`src/rtl/instruction_fetch_unit_pkg.sv`:
```
// mips_pkg: shared widths, opcode field bounds and fetch state encoding
package mips_pkg;
  localparam int ADDR_WIDTH_DEF = 16;
  localparam int INSTR_WIDTH_DEF = 16;
  localparam logic [3:0] HALT_OP = 4'hF;
  localparam logic [15:0] NOP = 16'h0000;
  localparam int OP_HI = 15;
  localparam int OP_LO = 12;
  typedef enum logic {RUN = 1'b0, HALTED = 1'b1} fetch_state_t;
endpackage

```
`src/rtl/instruction_fetch_unit_if.sv`:
```
// instruction_fetch_unit_if: memory, decode handshake and control signals of the fetch unit
interface instruction_fetch_unit_if
  import mips_pkg::*;
#(
  parameter int ADDR_WIDTH = ADDR_WIDTH_DEF,
  parameter int INSTR_WIDTH = INSTR_WIDTH_DEF
);
  logic [ADDR_WIDTH-1:0] imem_addr;
  logic [INSTR_WIDTH-1:0] imem_instr;
  logic if_valid;
  logic if_ready;
  logic [INSTR_WIDTH-1:0] if_instr;
  logic [ADDR_WIDTH-1:0] if_pc;
  logic [ADDR_WIDTH-1:0] if_pc_plus2;
  logic redirect_valid;
  logic [ADDR_WIDTH-1:0] redirect_pc;
  logic resume;
  logic halted;
  modport master (
    output imem_addr, if_valid, if_instr, if_pc, if_pc_plus2, halted,
    input imem_instr, if_ready, redirect_valid, redirect_pc, resume
  );
  modport slave (
    input imem_addr, if_valid, if_instr, if_pc, if_pc_plus2, halted,
    output imem_instr, if_ready, redirect_valid, redirect_pc, resume
  );
endinterface

```
`src/rtl/instruction_fetch_unit_fetch_pc_reg.sv`:
```
// fetch_pc_reg: program counter with redirect > advance > hold priority
module fetch_pc_reg
  import mips_pkg::*;
#(
  parameter int ADDR_WIDTH = ADDR_WIDTH_DEF,
  parameter logic [ADDR_WIDTH-1:0] RESET_PC = '0
) (
  input  logic                  clk,
  input  logic                  reset,
  input  logic                  redirect,
  input  logic                  advance,
  input  logic [ADDR_WIDTH-1:0] redirect_pc,
  output logic [ADDR_WIDTH-1:0] pc
);
  logic [ADDR_WIDTH-1:0] pc_n;
  // targets are halfword aligned, so bit 0 of a redirect is dropped
  always_comb pc_n = redirect ? {redirect_pc[ADDR_WIDTH-1:1], 1'b0} : advance ? pc + ADDR_WIDTH'(2) : pc;
  // pc register
  always_ff @(posedge clk or posedge reset)
    if (reset) pc <= RESET_PC;
    else pc <= pc_n;
endmodule

```
`src/rtl/instruction_fetch_unit.sv`:
```
// instruction_fetch_unit: PC sequencing, one-entry fetch output stage, redirect flush and halt/resume
module instruction_fetch_unit
  import mips_pkg::*;
#(
  parameter int ADDR_WIDTH = ADDR_WIDTH_DEF,
  parameter int INSTR_WIDTH = INSTR_WIDTH_DEF,
  parameter logic [ADDR_WIDTH-1:0] RESET_PC = '0,
  parameter logic [3:0] HALT_OPCODE = HALT_OP
) (
  input logic clk,
  input logic reset,
  instruction_fetch_unit_if.master bus
);
  fetch_state_t state, state_n;
  logic valid_n, halted_n, load, free;
  logic [ADDR_WIDTH-1:0] pc;
  fetch_pc_reg #(.ADDR_WIDTH(ADDR_WIDTH), .RESET_PC(RESET_PC)) u_pc (
    .clk(clk),
    .reset(reset),
    .redirect(bus.redirect_valid),
    .advance(load),
    .redirect_pc(bus.redirect_pc),
    .pc(pc)
  );
  assign bus.imem_addr = pc;
  assign free = !bus.if_valid || bus.if_ready;
  // redirect flushes first; otherwise RUN fetches into a free stage, HALTED drains then waits for resume
  always_comb begin
    state_n = state;
    valid_n = bus.if_valid;
    load = 1'b0;
    if (bus.redirect_valid) begin
      state_n = RUN;
      valid_n = 1'b0;
    end else if (state == RUN && free) begin
      load = 1'b1;
      valid_n = 1'b1;
      state_n = bus.imem_instr[OP_HI:OP_LO] == HALT_OPCODE ? HALTED : RUN;
    end else if (state == HALTED && bus.if_valid && bus.if_ready) begin
      valid_n = 1'b0;
    end else if (state == HALTED && !bus.if_valid && bus.resume) begin
      state_n = RUN;
    end
    halted_n = state_n == HALTED && !valid_n;
  end
  // control state: fsm state, stage occupancy and halted flag
  always_ff @(posedge clk or posedge reset)
    if (reset) begin
      state <= RUN;
      bus.if_valid <= 1'b0;
      bus.halted <= 1'b0;
    end else begin
      state <= state_n;
      bus.if_valid <= valid_n;
      bus.halted <= halted_n;
    end
  // output stage payload, loaded only on a fetch
  always_ff @(posedge clk or posedge reset)
    if (reset) begin
      bus.if_instr <= INSTR_WIDTH'(NOP);
      bus.if_pc <= '0;
      bus.if_pc_plus2 <= '0;
    end else if (load) begin
      bus.if_instr <= bus.imem_instr;
      bus.if_pc <= pc;
      bus.if_pc_plus2 <= pc + ADDR_WIDTH'(2);
    end
endmodule

```
`src/flat_wrapper.sv`:
```
// flat-port wrapper written by rule: the top's interface ports become plain ports
module instruction_fetch_unit_flat import mips_pkg::*;
#(
  parameter int ADDR_WIDTH = ADDR_WIDTH_DEF,
  parameter int INSTR_WIDTH = INSTR_WIDTH_DEF,
  parameter logic [ADDR_WIDTH-1:0] RESET_PC = '0,
  parameter logic [3:0] HALT_OPCODE = HALT_OP
)
  (clk, reset, bus_imem_addr, bus_if_valid, bus_if_instr, bus_if_pc, bus_if_pc_plus2, bus_halted, bus_imem_instr, bus_if_ready, bus_redirect_valid, bus_redirect_pc, bus_resume);
  instruction_fetch_unit_if #(.ADDR_WIDTH(ADDR_WIDTH), .INSTR_WIDTH(INSTR_WIDTH)) bus_i ();
  input logic clk;
  input logic reset;
  output wire logic [$bits(bus_i.imem_addr)-1:0] bus_imem_addr;
  output wire logic [$bits(bus_i.if_valid)-1:0] bus_if_valid;
  output wire logic [$bits(bus_i.if_instr)-1:0] bus_if_instr;
  output wire logic [$bits(bus_i.if_pc)-1:0] bus_if_pc;
  output wire logic [$bits(bus_i.if_pc_plus2)-1:0] bus_if_pc_plus2;
  output wire logic [$bits(bus_i.halted)-1:0] bus_halted;
  input wire logic [$bits(bus_i.imem_instr)-1:0] bus_imem_instr;
  input wire logic [$bits(bus_i.if_ready)-1:0] bus_if_ready;
  input wire logic [$bits(bus_i.redirect_valid)-1:0] bus_redirect_valid;
  input wire logic [$bits(bus_i.redirect_pc)-1:0] bus_redirect_pc;
  input wire logic [$bits(bus_i.resume)-1:0] bus_resume;
  assign bus_imem_addr = bus_i.imem_addr;
  assign bus_if_valid = bus_i.if_valid;
  assign bus_if_instr = bus_i.if_instr;
  assign bus_if_pc = bus_i.if_pc;
  assign bus_if_pc_plus2 = bus_i.if_pc_plus2;
  assign bus_halted = bus_i.halted;
  assign bus_i.imem_instr = bus_imem_instr;
  assign bus_i.if_ready = bus_if_ready;
  assign bus_i.redirect_valid = bus_redirect_valid;
  assign bus_i.redirect_pc = bus_redirect_pc;
  assign bus_i.resume = bus_resume;
  instruction_fetch_unit #(.ADDR_WIDTH(ADDR_WIDTH), .INSTR_WIDTH(INSTR_WIDTH), .RESET_PC(RESET_PC), .HALT_OPCODE(HALT_OPCODE)) u_core (.clk(clk), .reset(reset), .bus(bus_i));
endmodule
```
`config.mk`:
```
export PLATFORM = ihp-sg13g2
export DESIGN_NAME = instruction_fetch_unit_flat
export DESIGN_NICKNAME = d
export VERILOG_FILES = /design/src/rtl/instruction_fetch_unit_pkg.sv /design/src/rtl/instruction_fetch_unit_if.sv /design/src/rtl/instruction_fetch_unit_fetch_pc_reg.sv /design/src/rtl/instruction_fetch_unit.sv /design/src/flat_wrapper.sv
export SDC_FILE = /design/constraint.sdc
export NUM_CORES = 1
export LEC_CHECK = 0
export ABC_AREA = 0
export BUFFER_PORTS_ARGS = -buffer_cell sg13g2_buf_2
export CORE_AREA = 18 18 128 131
export DETAILED_ROUTE_END_ITERATION = 12
export DIE_AREA = 0 0 146 149
export PLACE_DENSITY = 0.77
export SYNTH_ARGS = -nofsm -noshare
export SYNTH_HDL_FRONTEND = slang
export SYNTH_HIERARCHICAL = 1
export SYNTH_SLANG_ARGS = --single-unit
```
`constraint.sdc`:
```
create_clock -name clk -period 1.5 [get_ports clk]
set_clock_uncertainty 0.05 [all_clocks]
set_input_delay 0.15 -clock clk [delete_from_list [all_inputs] [get_ports clk]]
set_output_delay 0.15 -clock clk [all_outputs]
set_load 0.03 [all_outputs]
```
`ihp-sg13g2_excerpts/config.mk`:
```
# Excerpt of ihp-sg13g2/config.mk
# A value set with ?= is a default, which the design's own settings replace.
export DONT_USE_CELLS += \
sg13g2_lgcp_1 \
sg13g2_sighold \
sg13g2_slgcp_1 \
sg13g2_dfrbp_2
export MIN_ROUTING_LAYER    ?= Metal2
export MAX_ROUTING_LAYER    ?= Metal5
```
`ihp-sg13g2_excerpts/tech.lef`:
```
# Excerpt of ihp-sg13g2/lef/sg13g2_tech.lef
LAYER Metal1
  TYPE ROUTING ;
  DIRECTION HORIZONTAL ;
  PITCH 0.42 ;
  WIDTH 0.16 ;
END Metal1
LAYER Metal2
  TYPE ROUTING ;
  DIRECTION VERTICAL ;
  PITCH 0.48 ;
  WIDTH 0.20 ;
END Metal2
LAYER Metal3
  TYPE ROUTING ;
  DIRECTION HORIZONTAL ;
  PITCH 0.42 ;
  WIDTH 0.20 ;
END Metal3
LAYER Metal4
  TYPE ROUTING ;
  DIRECTION VERTICAL ;
  PITCH 0.48 ;
  WIDTH 0.20 ;
END Metal4
LAYER Metal5
  TYPE ROUTING ;
  DIRECTION HORIZONTAL ;
  PITCH 0.42 ;
  WIDTH 0.20 ;
END Metal5
# Excerpt of ihp-sg13g2/lef/sg13g2_stdcell.lef
SITE CoreSite
  CLASS CORE ;
  SIZE 0.48 BY 3.78 ;
END CoreSite
```
`ihp-sg13g2_excerpts/setRC.tcl`:
```
# Excerpt of ihp-sg13g2/setRC.tcl
# Resistance in kohm and capacitance in pF, per um of wire. Final timing uses extracted values instead.
set_layer_rc -layer Metal2 -resistance 2.53519E-03 -capacitance 1.69121E-04
set_layer_rc -layer Metal3 -resistance 1.54329E-03 -capacitance 1.82832E-04
set_layer_rc -layer Metal4 -resistance 6.31424E-04 -capacitance 1.66454E-04
set_layer_rc -layer Metal5 -resistance 6.84051E-04 -capacitance 8.57431E-05
set_wire_rc -signal -resistance 2.07259E-03 -capacitance 1.73072E-04
set_wire_rc -clock -resistance 2.48603E-03 -capacitance 1.44812E-04
```
`ihp-sg13g2_excerpts/cells.lib`:
```
/* Parts of the Liberty data used for synthesis and timing (excerpt, values as in the source).
   Cells: for some kinds of gate, the type with the most total area after synthesis of the first
   run. Some cells of the worst setup path after synthesis of the first run are included. Some of
   that path's arcs have their delay table, with only the index points near the path's slews and
   loads. Where several tables fit an arc's edges, the slowest sets its delay; tables that set no
   delay on this path are left out. Further tables are examples, with their first few index points
   only. Other cells, attributes and tables are omitted. */
/* ihp-sg13g2/lib/sg13g2_stdcell_typ_1p20V_25C.lib */
library (sg13g2_stdcell_typ_1p20V_25C) {
  delay_model : table_lookup;
  capacitive_load_unit (1,pf);
  leakage_power_unit : "1pW";
  time_unit : "1ns";
  voltage_unit : "1V";
  nom_temperature : 25;
  nom_voltage : 1.2;
  operating_conditions (sg13g2_stdcell_typ_1p20V_25C) {
    process : 1;
    temperature : 25;
    voltage : 1.2;
  }
  lu_table_template (TIMING_DELAY_7x7ds1) {
    variable_1 : input_net_transition;
    variable_2 : total_output_net_capacitance;
  }
  power_lut_template (passive_POWER_7x1ds1) {
    variable_1 : input_transition_time;
  }
  cell (sg13g2_dfrbpq_1) {
    area : 48.9888;
    cell_leakage_power : 510.516;
    pin (Q) {
      direction : "output";
      function : "IQ";
      max_capacitance : 0.3;
    }
    pin (CLK) {
      direction : "input";
      capacitance : 0.00276968;
      internal_power () {
        rise_power (passive_POWER_7x1ds1) {
          index_1 ("0.0186, 0.0966");
          values ( \
            "0.0110468, 0.0106605" \
          );
        }
      }
    }
    pin (D) {
      direction : "input";
      capacitance : 0.00141962;
    }
    pin (RESET_B) {
      direction : "input";
      capacitance : 0.00508666;
    }
    ff (IQ,IQN) {
      clear : "RESET_B'";
      clocked_on : "CLK";
      next_state : "D";
    }
  }
  cell (sg13g2_mux2_1) {
    area : 18.144;
    cell_leakage_power : 246.339;
    pin (X) {
      direction : "output";
      function : "(!S*A0)+(S*A1)";
      max_capacitance : 0.3;
      timing () {
        related_pin : "A0";
        timing_sense : positive_unate;
        timing_type : combinational;
        cell_rise (TIMING_DELAY_7x7ds1) {
          index_1 ("0.0186, 0.0966, 0.174");
          index_2 ("0.001, 0.0234");
          values ( \
            "0.0777625, 0.147273", \
            "0.112718, 0.182556", \
            "0.136505, 0.207222" \
          );
        }
      }
    }
    pin (A0) {
      direction : "input";
      capacitance : 0.00278055;
    }
    pin (A1) {
      direction : "input";
      capacitance : 0.00288461;
    }
    pin (S) {
      direction : "input";
      capacitance : 0.00505031;
    }
  }
  cell (sg13g2_nand2_1) {
    area : 7.2576;
    cell_leakage_power : 81.2456;
    pin (Y) {
      direction : "output";
      function : "!(A*B)";
      max_capacitance : 0.3;
    }
    pin (A) {
      direction : "input";
      capacitance : 0.00288593;
    }
    pin (B) {
      direction : "input";
      capacitance : 0.00297812;
    }
  }
  cell (sg13g2_nand2b_1) {
    area : 9.072;
    pin (Y) {
      direction : "output";
      function : "!(!A_N*B)";
      max_capacitance : 0.3;
      timing () {
        related_pin : "A_N";
        timing_sense : positive_unate;
        timing_type : combinational;
        cell_fall (TIMING_DELAY_7x7ds1) {
          index_1 ("0.0186, 0.0966");
          index_2 ("0.001, 0.0234, 0.039");
          values ( \
            "0.0626503, 0.158686, 0.222765", \
            "0.0948581, 0.191487, 0.25572" \
          );
        }
      }
    }
    pin (A_N) {
      direction : "input";
      capacitance : 0.00224218;
    }
    pin (B) {
      direction : "input";
      capacitance : 0.00302537;
    }
  }
  cell (sg13g2_nor4_2) {
    area : 21.7728;
    pin (Y) {
      direction : "output";
      function : "!(A+B+C+D)";
      max_capacitance : 0.6;
      timing () {
        related_pin : "A";
        timing_sense : negative_unate;
        timing_type : combinational;
        cell_rise (TIMING_DELAY_7x7ds1) {
          index_1 ("0.0186, 0.0966, 0.174, 0.3294");
          index_2 ("0.001, 0.0468");
          values ( \
            "0.111204, 0.386114", \
            "0.13666, 0.41212", \
            "0.153314, 0.431654", \
            "0.175937, 0.465974" \
          );
        }
      }
    }
    pin (A) {
      direction : "input";
      capacitance : 0.00575888;
    }
    pin (B) {
      direction : "input";
      capacitance : 0.00571716;
    }
    pin (C) {
      direction : "input";
      capacitance : 0.00567206;
    }
    pin (D) {
      direction : "input";
      capacitance : 0.00553397;
    }
  }
  cell (sg13g2_o21ai_1) {
    area : 9.072;
    cell_leakage_power : 126.64;
    pin (Y) {
      direction : "output";
      function : "!((A1+A2)*B1)";
      max_capacitance : 0.3;
    }
    pin (A1) {
      direction : "input";
      capacitance : 0.00337155;
    }
    pin (A2) {
      direction : "input";
      capacitance : 0.0033406;
    }
    pin (B1) {
      direction : "input";
      capacitance : 0.00320963;
    }
  }
  cell (sg13g2_xor2_1) {
    area : 14.5152;
    pin (X) {
      direction : "output";
      function : "(A^B)";
      max_capacitance : 0.3;
      timing () {
        related_pin : "B";
        timing_sense : positive_unate;
        timing_type : combinational;
        when : "!A";
        cell_rise (TIMING_DELAY_7x7ds1) {
          index_1 ("0.0186, 0.0966, 0.174, 0.3294");
          index_2 ("0.001, 0.0234");
          values ( \
            "0.0748588, 0.203347", \
            "0.106176, 0.236836", \
            "0.127468, 0.258204", \
            "0.158904, 0.289961" \
          );
        }
      }
    }
    pin (A) {
      direction : "input";
      capacitance : 0.00574527;
    }
    pin (B) {
      direction : "input";
      capacitance : 0.00513561;
    }
  }
}
```
======== After elaboration in Yosys (flattened, before gate mapping) ========
Cells that the tools add are included.
storage, ports and cells
  register bits after elaboration ......... 67
  input port bits ......................... 37
  output and inout bits ................... 66
  word-level logic and storage cells ...... 32
operators by class
  add/subtract/negate cells ............... 1
  equal/unequal tests ..................... 1
  muxes and demuxes ....................... 12
  bitwise gates (word level) .............. 1
  reduce and logical (&&, ||, !) cells .... 10
operator list
  operator                                        number
  two-way mux 16 bit                              2
  adder 16 x 2 -> 16 bit (second input constant)  1
  two-way mux 1 bit                               10
  logical AND 1 bit                               6
  equality test 4 bit (second input constant)     1
  zero test 1 bit                                 2
  nonzero test 2 bit                              1
  logical OR 1 bit                                1
  inverter 1 bit                                  1

======== Longest topological paths before layout ========
Gate-level depths: netlist of the first run.
  depth after elaboration ................. 8
  depth in mapped cells ................... 10
  gate-level depth less buffers ........... 7

======== Hierarchy ========
The synthesis of the first run kept the hierarchy.
modules (own cells, without submodules)
  module                  instances  cells an instance  area each (µm²)  sequential area each (µm²)
  instruction_fetch_unit  1          169                3917.3           2449.4
  fetch_pc_reg            1          91                 1493.3           734.8

======== Least setup slack after synthesis of the first run ========
No wires, ideal clock.
  path kind ............................... register -> register
  from .................................... reg u_core.state
  to ...................................... reg u_core.u_pc.pc[13]
  library setup time ...................... 117 ps
  arrival ................................. 1277 ps
  data required time ...................... 1333 ps
  slack ................................... 55 ps
  cell stages (with the launch flop) ...... 11
  path buffers ............................ 3
  clock period less this slack ............ 1445 ps
  cell sequence ........................... dfrbpq_1 or2_1 nand2b_1 buf_4 inv_2 buf_8 nand4_1 buf_1 nor4_2 xor2_1 mux2_1
on the way
  cells in the longest elaborated chain, start to end .. 5
RTL lines
  item                          RTL line                                   RTL
  start: declaration            instruction_fetch_unit.sv:14               fetch_state_t state, state_n;
  start signal: assignment      instruction_fetch_unit.sv:53               state <= state_n;
  inverter 1 bit                instruction_fetch_unit.sv:35               end else if (state == RUN && free) begin
  logical AND 1 bit             instruction_fetch_unit.sv:35
  two-way mux 1 bit             instruction_fetch_unit.sv:35
  two-way mux 1 bit             instruction_fetch_unit.sv:32               if (bus.redirect_valid) begin
  named net u_core.load         instruction_fetch_unit.sv:15               logic valid_n, halted_n, load, free;
  nonzero test 2 bit (no line)  --
  end signal: assignment        instruction_fetch_unit_fetch_pc_reg.sv:21  else pc <= pc_n;
  end: declaration              instruction_fetch_unit_fetch_pc_reg.sv:13  output logic [ADDR_WIDTH-1:0] pc
The timed path passes the listed nets, and every way through them passes these cells.
A chain may end at the register's enable or synchronous reset.

======== Final worst setup path of the first run ========
  from .................................... reg u_core.state
  to ...................................... reg u_core/bus.if_pc[10] (netlist name)
on the way
  cells in the longest elaborated chain, start to end .. 4
RTL lines
  item               RTL line
  inverter 1 bit     instruction_fetch_unit.sv:35
  logical AND 1 bit  instruction_fetch_unit.sv:35
  two-way mux 1 bit  instruction_fetch_unit.sv:35
  two-way mux 1 bit  instruction_fetch_unit.sv:32
Every way passes these cells.

======== Cells and area after synthesis of the first run, for the excerpt's cell types ========
instances and area
  library cell      number  area (µm²)
  dfrbpq_1          65      3184.3
  mux2_1            31      562.5
  o21ai_1           29      263.1
  nand2_1           35      254.0
  xor2_1            15      217.7
  nand2b_1          3       27.2
  nor4_2            1       21.8
  other types (22)  81      880.0
  total             260     5410.5

======== Slew, load and delay along the worst setup path after synthesis of the first run ========
No wires, ideal clock.
launch
  path kind ............................... register -> register
  clock arrival at the launching flip-flop .. 0.0000 ns
arcs
  library cell  arc       edge in and out  input transition (ns)  load (pF)  arc delay (ns)  output arrival (ns)
  dfrbpq_1      CLK -> Q  rise -> fall     0.0000                 0.0109     0.1696          0.1696
  or2_1         A -> X    fall -> fall     0.0430                 0.0106     0.1297          0.2993
  nand2b_1      A_N -> Y  fall -> fall     0.0500                 0.0036     0.0865          0.3859
  buf_4         A -> X    fall -> fall     0.0404                 0.0252     0.0897          0.4756
  inv_2         A -> Y    fall -> rise     0.0346                 0.0225     0.0549          0.5305
  buf_8         A -> X    rise -> rise     0.0548                 0.0587     0.0962          0.6267
  nand4_1       D -> Y    rise -> fall     0.0436                 0.0022     0.1011          0.7278
  buf_1         A -> X    fall -> fall     0.0968                 0.0301     0.1572          0.8849
  nor4_2        A -> Y    fall -> rise     0.1002                 0.0052     0.1628          1.0477
  xor2_1        B -> X    rise -> rise     0.1342                 0.0028     0.1272          1.1749
  mux2_1        A0 -> X   rise -> rise     0.0709                 0.0014     0.1025          1.2774
at the end point
  arrival ................................. 1.2774 ns
  data required time ...................... 1.3327 ns
  slack ................................... 0.0553 ns

==> impl_results.md, run 1 <==
* Status: finished, violations left
* Violated checks: fanout limit
* Pwr Density at 660 mW/mm^2
* Post-CTS Repair Setup Buffers at 0
* Number of diodes at 0
* Dominant cells by area after synthesis: dfrbpq_1, mux2_1, o21ai_1
* Max rail drop VDD at 5.84 mV
* CP endpoint kind: flip-flop
* Vias in the first global route at around 2600
* Register area share after synthesis at 0.589
* Syn avg cell area at 20.8 um^2
* LEAKAGE at 336 nW
* Compound-cell area share of the yosys netlist at 0.0584
* Clock-pin slew on the worst setup and hold paths at 0.03 ns
* Max-fanout violation count at 1
* GRT Resource Usage Total at 0.0743
* Post-layout nets at 473
* Critical path, cell by cell: or2_1 > nand2b_1 > buf_1 > buf_1 > buf_2 > buf_2 > mux2_1
* Simple-gate share of the synthesized area at 0.138
* Post-synthesis mux area share at 0.104
* Largest net degree at the start of global routing at 17
* Fin area at roughly 0.0075 mm^2
* Critical Path Fanout Max at 8
* Crit path buf inv count at 4
* Die Y at 149 um
* Synth area leader: dfrbpq_1
* Synth warn at 5
* Fin. Hold Viols at 0
* Via count at 2478
* Period Utilization, post-route at 0.926
* Clock period minus worst slack at ~1.4 ns
* GRT Residual Overflow at 0
* Die extent in x at 146 um
* Actual slew at the worst max-slew pin at 0.360 ns
* CTS max path bufs at 2
* Routability congestion estimate at 0.532
* Drt first-iter violations at 186
* Core area at 0.0120 mm^2
* Yosys top cell area share at 0.589
* Global-route wire length before repair at roughly 18000 um
* Setup Viol. Count Final at 0
* Crit Path Class: reg -> reg
* Slew headroom at 0.857
* Critical path startpoint category: flip-flop
* Metal2 Wirelength at 6660 um
* Crit. Startpoint: u_core/state$_DFF_PP0_
* Worst stage delay on the critical path at 0.20 ns
* Metal3 wire length at about 4800 um
* Worst EP required at 1.66 ns
* DP Wirelength at 8690 um
* Largest family of logic cells by synthesized area: simple AND/OR/NAND/NOR gates
* Dpl cells at 386
* N_taps at 0
* Via density per instance at ~5.5
* Mapped Cells at between 200 and 300
* Total I/O pin count at 103
* Cell Rows at 29
* Post-Syn Area at roughly 0.0054 mm^2
* Drt first pass iters at 4
* Die area at 0.0218 mm^2
* RR Startpoint: u_core/state$_DFF_PP0_
* Final antenna-violating net count at 0
* Placed inst area at 0.00646 mm^2
* Syn_nets at a little under 300
* Unrepaired setup endpoints after global routing: no
* Fillers at 620
* Num CTS Buffers at 17
* IO buf count at 100
* Clock Tree Root: buf_4
* CTS tree: done
* Clk sinks at between 60 and 70
* Max Cap Viol at 0
* Hold/Removal Path Class: in -> reg
* Hold path start: bus_if_ready
* Final Max Slew Viols at 0
* Worst skew pair latency at 0.33 ns
* Area delta synth->final at 37.9%
* WL/cell at 25.9 um
* Yosys cell types at 29
* Worst EP arrival at 1.55 ns
* XOR/XNOR Fraction of Synth Area at 0.0724
* Yosys reg bits at 65
* Reg-to-reg slack, setup at approximately 0.11 ns
* Fin cells at 449
* Share of layout cells above drive strength 1 at 0.283
* CP max stage cell: dfrbpq_1
* Routed Wire Length at roughly 12000 um
* Fmax at 720 MHz
* TNS Setup at 0 ns
* Initial Util at 0.451
* Htree depth at 4
* Initial antenna violation count at 0
* Crit path max-delay family: buffers and inverters
* DRC at 0
* Metal4 wire len at 120 um
[routing by layer]
| layer | vias to the layer above | GRT usage | part of all wire |
|---|---|---|---|
| Metal1 | 1328 | - | - |
| Metal2 | 1124 | 0.202 | 0.57 |
| Metal3 | 26 | 0.108 | 0.42 |
| Metal4 | 0 | 0 | 0.010 |
| Metal5 | - | 0 | 0 |
[worst min-delay path, stage by stage]
cell and delay [ns]:
buf_2 0.06, nand2b_1 0.09, a21oi_1 0.07
[kinds of logic after synthesis]
logic type	after synthesis
and+or+nand+nor	81
DFF	65
AOI/OAI and AO/OA	34
muxes	31
xor gates and xnor gates	27
buffers and inverters	21
other	1
[metrics by stage]
step            util  total power [W]  worst slack (ns)  hold WS (ns)
3_5_place_dp   0.538          0.00356            0.0401         0.227
4_1_cts        0.620          0.00496           0.00584       0.00507
3_3_place_gp   0.538          0.00354            0.0717         0.222
5_1_grt        0.622          0.00511            0.0121        0.0184
6_report       0.622          0.00492             0.111        0.0215
2_1_floorplan      -          0.00323            0.0553         0.153
[sequential cells by signal, indices dropped and copies added, names as in the netlist]
name / count
u_core/bus.if_instr: 16
u_core/bus.if_pc: 16
u_core/bus.if_pc_plus2: 15
u_core/u_pc/pc: 15
u_core/bus.halted: 1
u_core/bus.if_valid: 1
u_core/state: 1
[synth_stat cells (all sizes together)]
cell / number
a21o: 2
nand2: 36
o21ai: 29
and4: 3
xnor2: 12
inv: 7
or2: 1
a21oi: 3
nor2: 2
buf: 14
nor2b: 1
nand3: 10
or4: 2
nor3: 4
dfrbpq: 65
xor2: 15
nand2b: 3
mux2: 31
nand4: 9
tielo: 1
and3: 2
nand3b: 1
nor4: 7
[layout by cell type (no fill, tap or decap), types with 3 or more instances in the layout]
master,count
nand2_1,35
buf_2,104
inv_1,21
nand3_1,10
mux2_1,31
nor3_1,4
xnor2_1,12
nand4_1,9
buf_8,16
a21oi_1,3
dfrbpq_1,65
buf_4,3
dlygate4sd3_1,31
nand2b_1,3
buf_1,34
and4_1,3
xor2_1,15
nor4_1,5
o21ai_1,29
[path summary, 6_finish.rpt]
check,end,cells after the start
worst max-delay path,u_core/bus.if_pc[10]$_DFFE_PP0P_,7
worst min-delay path,u_core/bus.if_valid$_DFF_PP0_,3
worst max register to register,u_core/bus.if_pc[10]$_DFFE_PP0P_,7
worst min register to register,u_core/bus.if_pc_plus2[6]$_DFFE_PP0P_,2
max in group asynchronous,u_core/bus.if_instr[14]$_DFFE_PP0P_,4
min in group asynchronous,u_core/bus.if_pc[2]$_DFFE_PP0P_,2
[cell type report]
class                           instances  area [um^2]  area share
Timing Repair Buffer                  171         1730       0.231
Clock buffer                           17          392      0.0525
Sequential cell                        65         3180       0.427
Tie cell                                1         7.26    0.000973
Multi-Input combinational cell        173         2030       0.272
Clock inverter                         15         81.6      0.0109
Inverter                                7         39.9     0.00535
[power breakdown]
| part | internal [W] | switching [W] |
|---|---|---|
| clock | 0.000833 | 0.000506 |
| combinational | 0.000357 | 0.000488 |
| sequential | 0.00263 | 0.000112 |
| total | 0.00382 | 0.00111 |
[timing repair]
item | in CTS | in global routing
gates resized for setup | 0 | 6
endpoints found under the setup margin | 0 | 17
hold endpoints to repair | 32 | 0
hold buffers | 31 | 0
Note: power is estimated with default switching activity, not from simulation.
==> run 2: changes to the inputs <==
Settings changed: CORE_AREA 18 18 128 131 to 18 18 130 133, DIE_AREA 0 0 146 149 to 0 0 148 151, SYNTH_HIERARCHICAL 1 to unset.
==> run 2 against run 1 <==
  * First-iteration DRC count grew 39%
  * Core utilization fell by 3.0 points
  * Die area up 2.7%
  * Critical path depth rose by 1
  * Register-to-register slack better by 0.11 ns
  * Non-clock buffer count shrank 1
  * Routed wire length rose by 7.5%
  * Sequential power about the same
  * The run still ends with fanout limit unresolved
  * Via count rose by 8.6%
  * Fmax is 8.3% higher
  * Hold slack improved by 0.018 ns
==> impl_results.md, run 2 <==
* Hold/Removal Path Class: in -> async
* Die Y at 151 um
* Largest register FFs at 16
* Drt first-iter violations at ~260
* Critical path startpoint category: input port
* Synth warn at 1
* Metal2 Wirelength at 7410 um
* Post-CTS Repair Setup Buffers at 0
* Area delta synth->final at 32.9%
* Period Utilization, post-route at 0.855
* Status: finished, violations left
* IO buf count at just under 100
* Vias in the first global route at 2737
* Violated checks: fanout limit
* Pwr Density at between 600 and 700 mW/mm^2
* Post-layout nets at 494
* Max-fanout violation count at 1
* LEAKAGE at 380 nW
* Clock-pin slew on the worst setup and hold paths at 0.03 ns
* TNS Setup at 0 ns
* Synth area leader: dfrbpq_1
* Reg with most FFs: u_core.bus.if_instr
* GRT Residual Overflow at 0
* Clock Tree Root: buf_4
* Num CTS Buffers at 17
* Final antenna-violating net count at 0
* Metal3 wire length at between 4000 and 5000 um
* Cell Rows at 30
* GRT Resource Usage Total at 0.0748
* Multi-input gate area in the final layout at 0.00217 mm^2
* Clock period minus worst slack at 1.28 ns
* Critical path, cell by cell: dlygate4sd3_1 > buf_2 > buf_1 > buf_1 > buf_1 > buf_1 > nand2_1 > o21ai_1
* CTS max path bufs at 2
* Max Cap Viol at 0
* Via density per instance at 5.92
* Core area at about 0.013 mm^2
* Crit Path Class: in -> reg
* Sequential share of power at 0.554
* Via count at around 2700
* DRC at 0
* Sw Pwr at 0.00114 W
* Register area share after synthesis at 0.558
* Fillers at 655
* Actual slew at the worst max-slew pin at 0.289 ns
* Metal4 wire len at 501 um
* Worst stage delay on the critical path at roughly 0.34 ns
* Cell-internal power at 0.00382 W
* Yosys top cell area share at 0.558
* Initial Util at 0.445
* Fin. Hold Viols at 0
* Final Max Slew Viols at 0
* Placed inst area at 0.00655 mm^2
* Syn avg cell area at 19.4 um^2
* Slew headroom at 0.885
* Dominant cells by area after synthesis: dfrbpq_1, mux2_1, o21ai_1
* Number of diodes at 0
* WL/cell at 27.5 um
* FF+latch area at 0.00314 mm^2
* Post-CTS sizing at 0
* Post-cts hold buffer count at 31
* Routability congestion estimate at between 0.5 and 0.6
* Commonest non-fill, non-tap cell in the layout: buf_2
* Largest net degree at the start of global routing at 17
* Share of layout cells above drive strength 1 at 0.270
* Global-route wire length before repair at 18300 um
* Top layer in use: Metal4
* Drt first pass iters at 4
* CP endpoint kind: flip-flop
* Commonest cells post-synth: dfrbpq_1, nand2_1, mux2_1, o21ai_1, nand3_1
* Worst skew pair latency at around 0.33 ns
* Most common cell in the netlist: dfrbpq_1
* Htree depth at 4
* Unrepaired setup endpoints after global routing: no
* DP Wirelength at 9200 um
* Critical Path Fanout Max at 8
* Max rail drop VDD at ~6 mV
* Most frequent cells in the layout: buf_2, dfrbpq_1, buf_1, dlygate4sd3_1, nand2_1
* Fin area at 0.00747 mm^2
* Post-Syn Area at 0.00562 mm^2
* Crit path max-delay family: buffers and inverters
* N_taps at 0
* Mapped Cells at 289
* Die area at 0.0223 mm^2
* Crit-path most repeated cell: buf_1
* Die extent in x at 148 um
* Worst EP required at 1.63 ns
* CP max stage cell: dlygate4sd3_1
* Switching Fraction at 0.230
* Clock power frac at 0.252
* Total I/O pin count at 103
* Yosys cell types at 32
* Crit path buf inv count at 6
* Routed Wire Length at 12500 um
* CTS tree: done
* Fmax at 780 MHz
* Share of power burned in combinational logic at 0.194
* Worst EP arrival at approximately 1.4 ns
* Top FF cell, synth: dfrbpq_1
* Clk sinks at 64
* Yosys reg bits at 64
* Initial antenna violation count at 0
* Setup Viol. Count Final at 0
[run 2: cell types whose count changed after synthesis, moves of 5 or more]
cell / previous run / this run
nor3_1: 4 / 11
nand3_1: 10 / 21
xor2_1: 15 / 6
nand2b_1: 3 / 8
nor2b_1: 1 / 6
nor4_1: 6 / 1
[run 2: through the flow]
| stage | power (W) | instances | utilization | worst slack [ns] | hold WS, ns |
|---|---|---|---|---|---|
| floorplan | 0.00334 | 291 | - | 0.236 | 0.199 |
| detailed placement | 0.00368 | 406 | 0.519 | 0.252 | 0.225 |
| global placement | 0.00366 | 406 | 0.519 | 0.279 | 0.220 |
| finish | 0.00497 | 455 | 0.591 | 0.217 | 0.0400 |
| CTS | 0.00500 | 454 | 0.590 | 0.210 | 0.0140 |
| global route | 0.00515 | 455 | 0.591 | 0.155 | 0.0139 |
[run 2: worst reg2reg max path, stage by stage (launching register included)]
cell and delay [ns]:
dfrbpq_1 0.30, and4_1 0.26, nand3_1 0.25, or4_1 0.26, nand3_1 0.05
[run 2: area by class of cell]
type | instances | area share
Clock buffer | 17 | 0.0525
Inverter | 7 | 0.00534
Multi-Input combinational cell | 194 | 0.291
Sequential cell | 64 | 0.420
Tie cell | 3 | 0.00292
Timing Repair Buffer | 170 | 0.229
[run 2: path summary, 6_finish.rpt]
kind                                                  startpoint                                    end  slack (ns)  depth (start not counted)
hold / removal                                             reset     u_core.bus.if_instr[0]$_DFFE_PP0P_        0.04                          2
setup / recovery                              bus_redirect_valid          u_core.u_pc.pc[3]$_DFFE_PP0P_        0.22                          8
hold reg to reg            u_core.bus.if_pc_plus2[2]$_DFFE_PP0P_  u_core.bus.if_pc_plus2[2]$_DFFE_PP0P_        0.23                          2
max in group asynchronous                                  reset        u_core.bus.if_pc[8]$_DFFE_PP0P_        0.87                          4
setup reg to reg                   u_core.u_pc.pc[2]$_DFFE_PP0P_         u_core.u_pc.pc[13]$_DFFE_PP0P_        0.22                          4
min in group clk                                      bus_resume            u_core.bus.halted$_DFF_PP0_        0.05                          3
[run 2: logic make-up after synthesis]
logic type      after synthesis  share of synthesized area
compound gates               38                     0.0636
mux                          30                     0.0972
simple gates                109                      0.182
other cells                   1                    0.00129
xor+xnor                     17                     0.0439
buf+inv                      30                     0.0546
flops                        64                      0.558
[run 2: metal layers]
metal	GRT usage	up-vias
Metal1	-	1393
Metal2	0.208	1229
Metal3	0.102	70
Metal4	0.00469	0
Metal5	0	-
[run 2: power by group through the flow]
stage	sequential, W	combinational (W)	clock (W)
final	0.00275	0.000962	0.00125
after global routing	0.00278	0.00103	0.00134
after CTS	0.00275	0.000967	0.00128
after detailed placement	0.00277	0.000915	0
after global placement	0.00276	0.000897	0
after floorplan	0.00300	0.000341	0
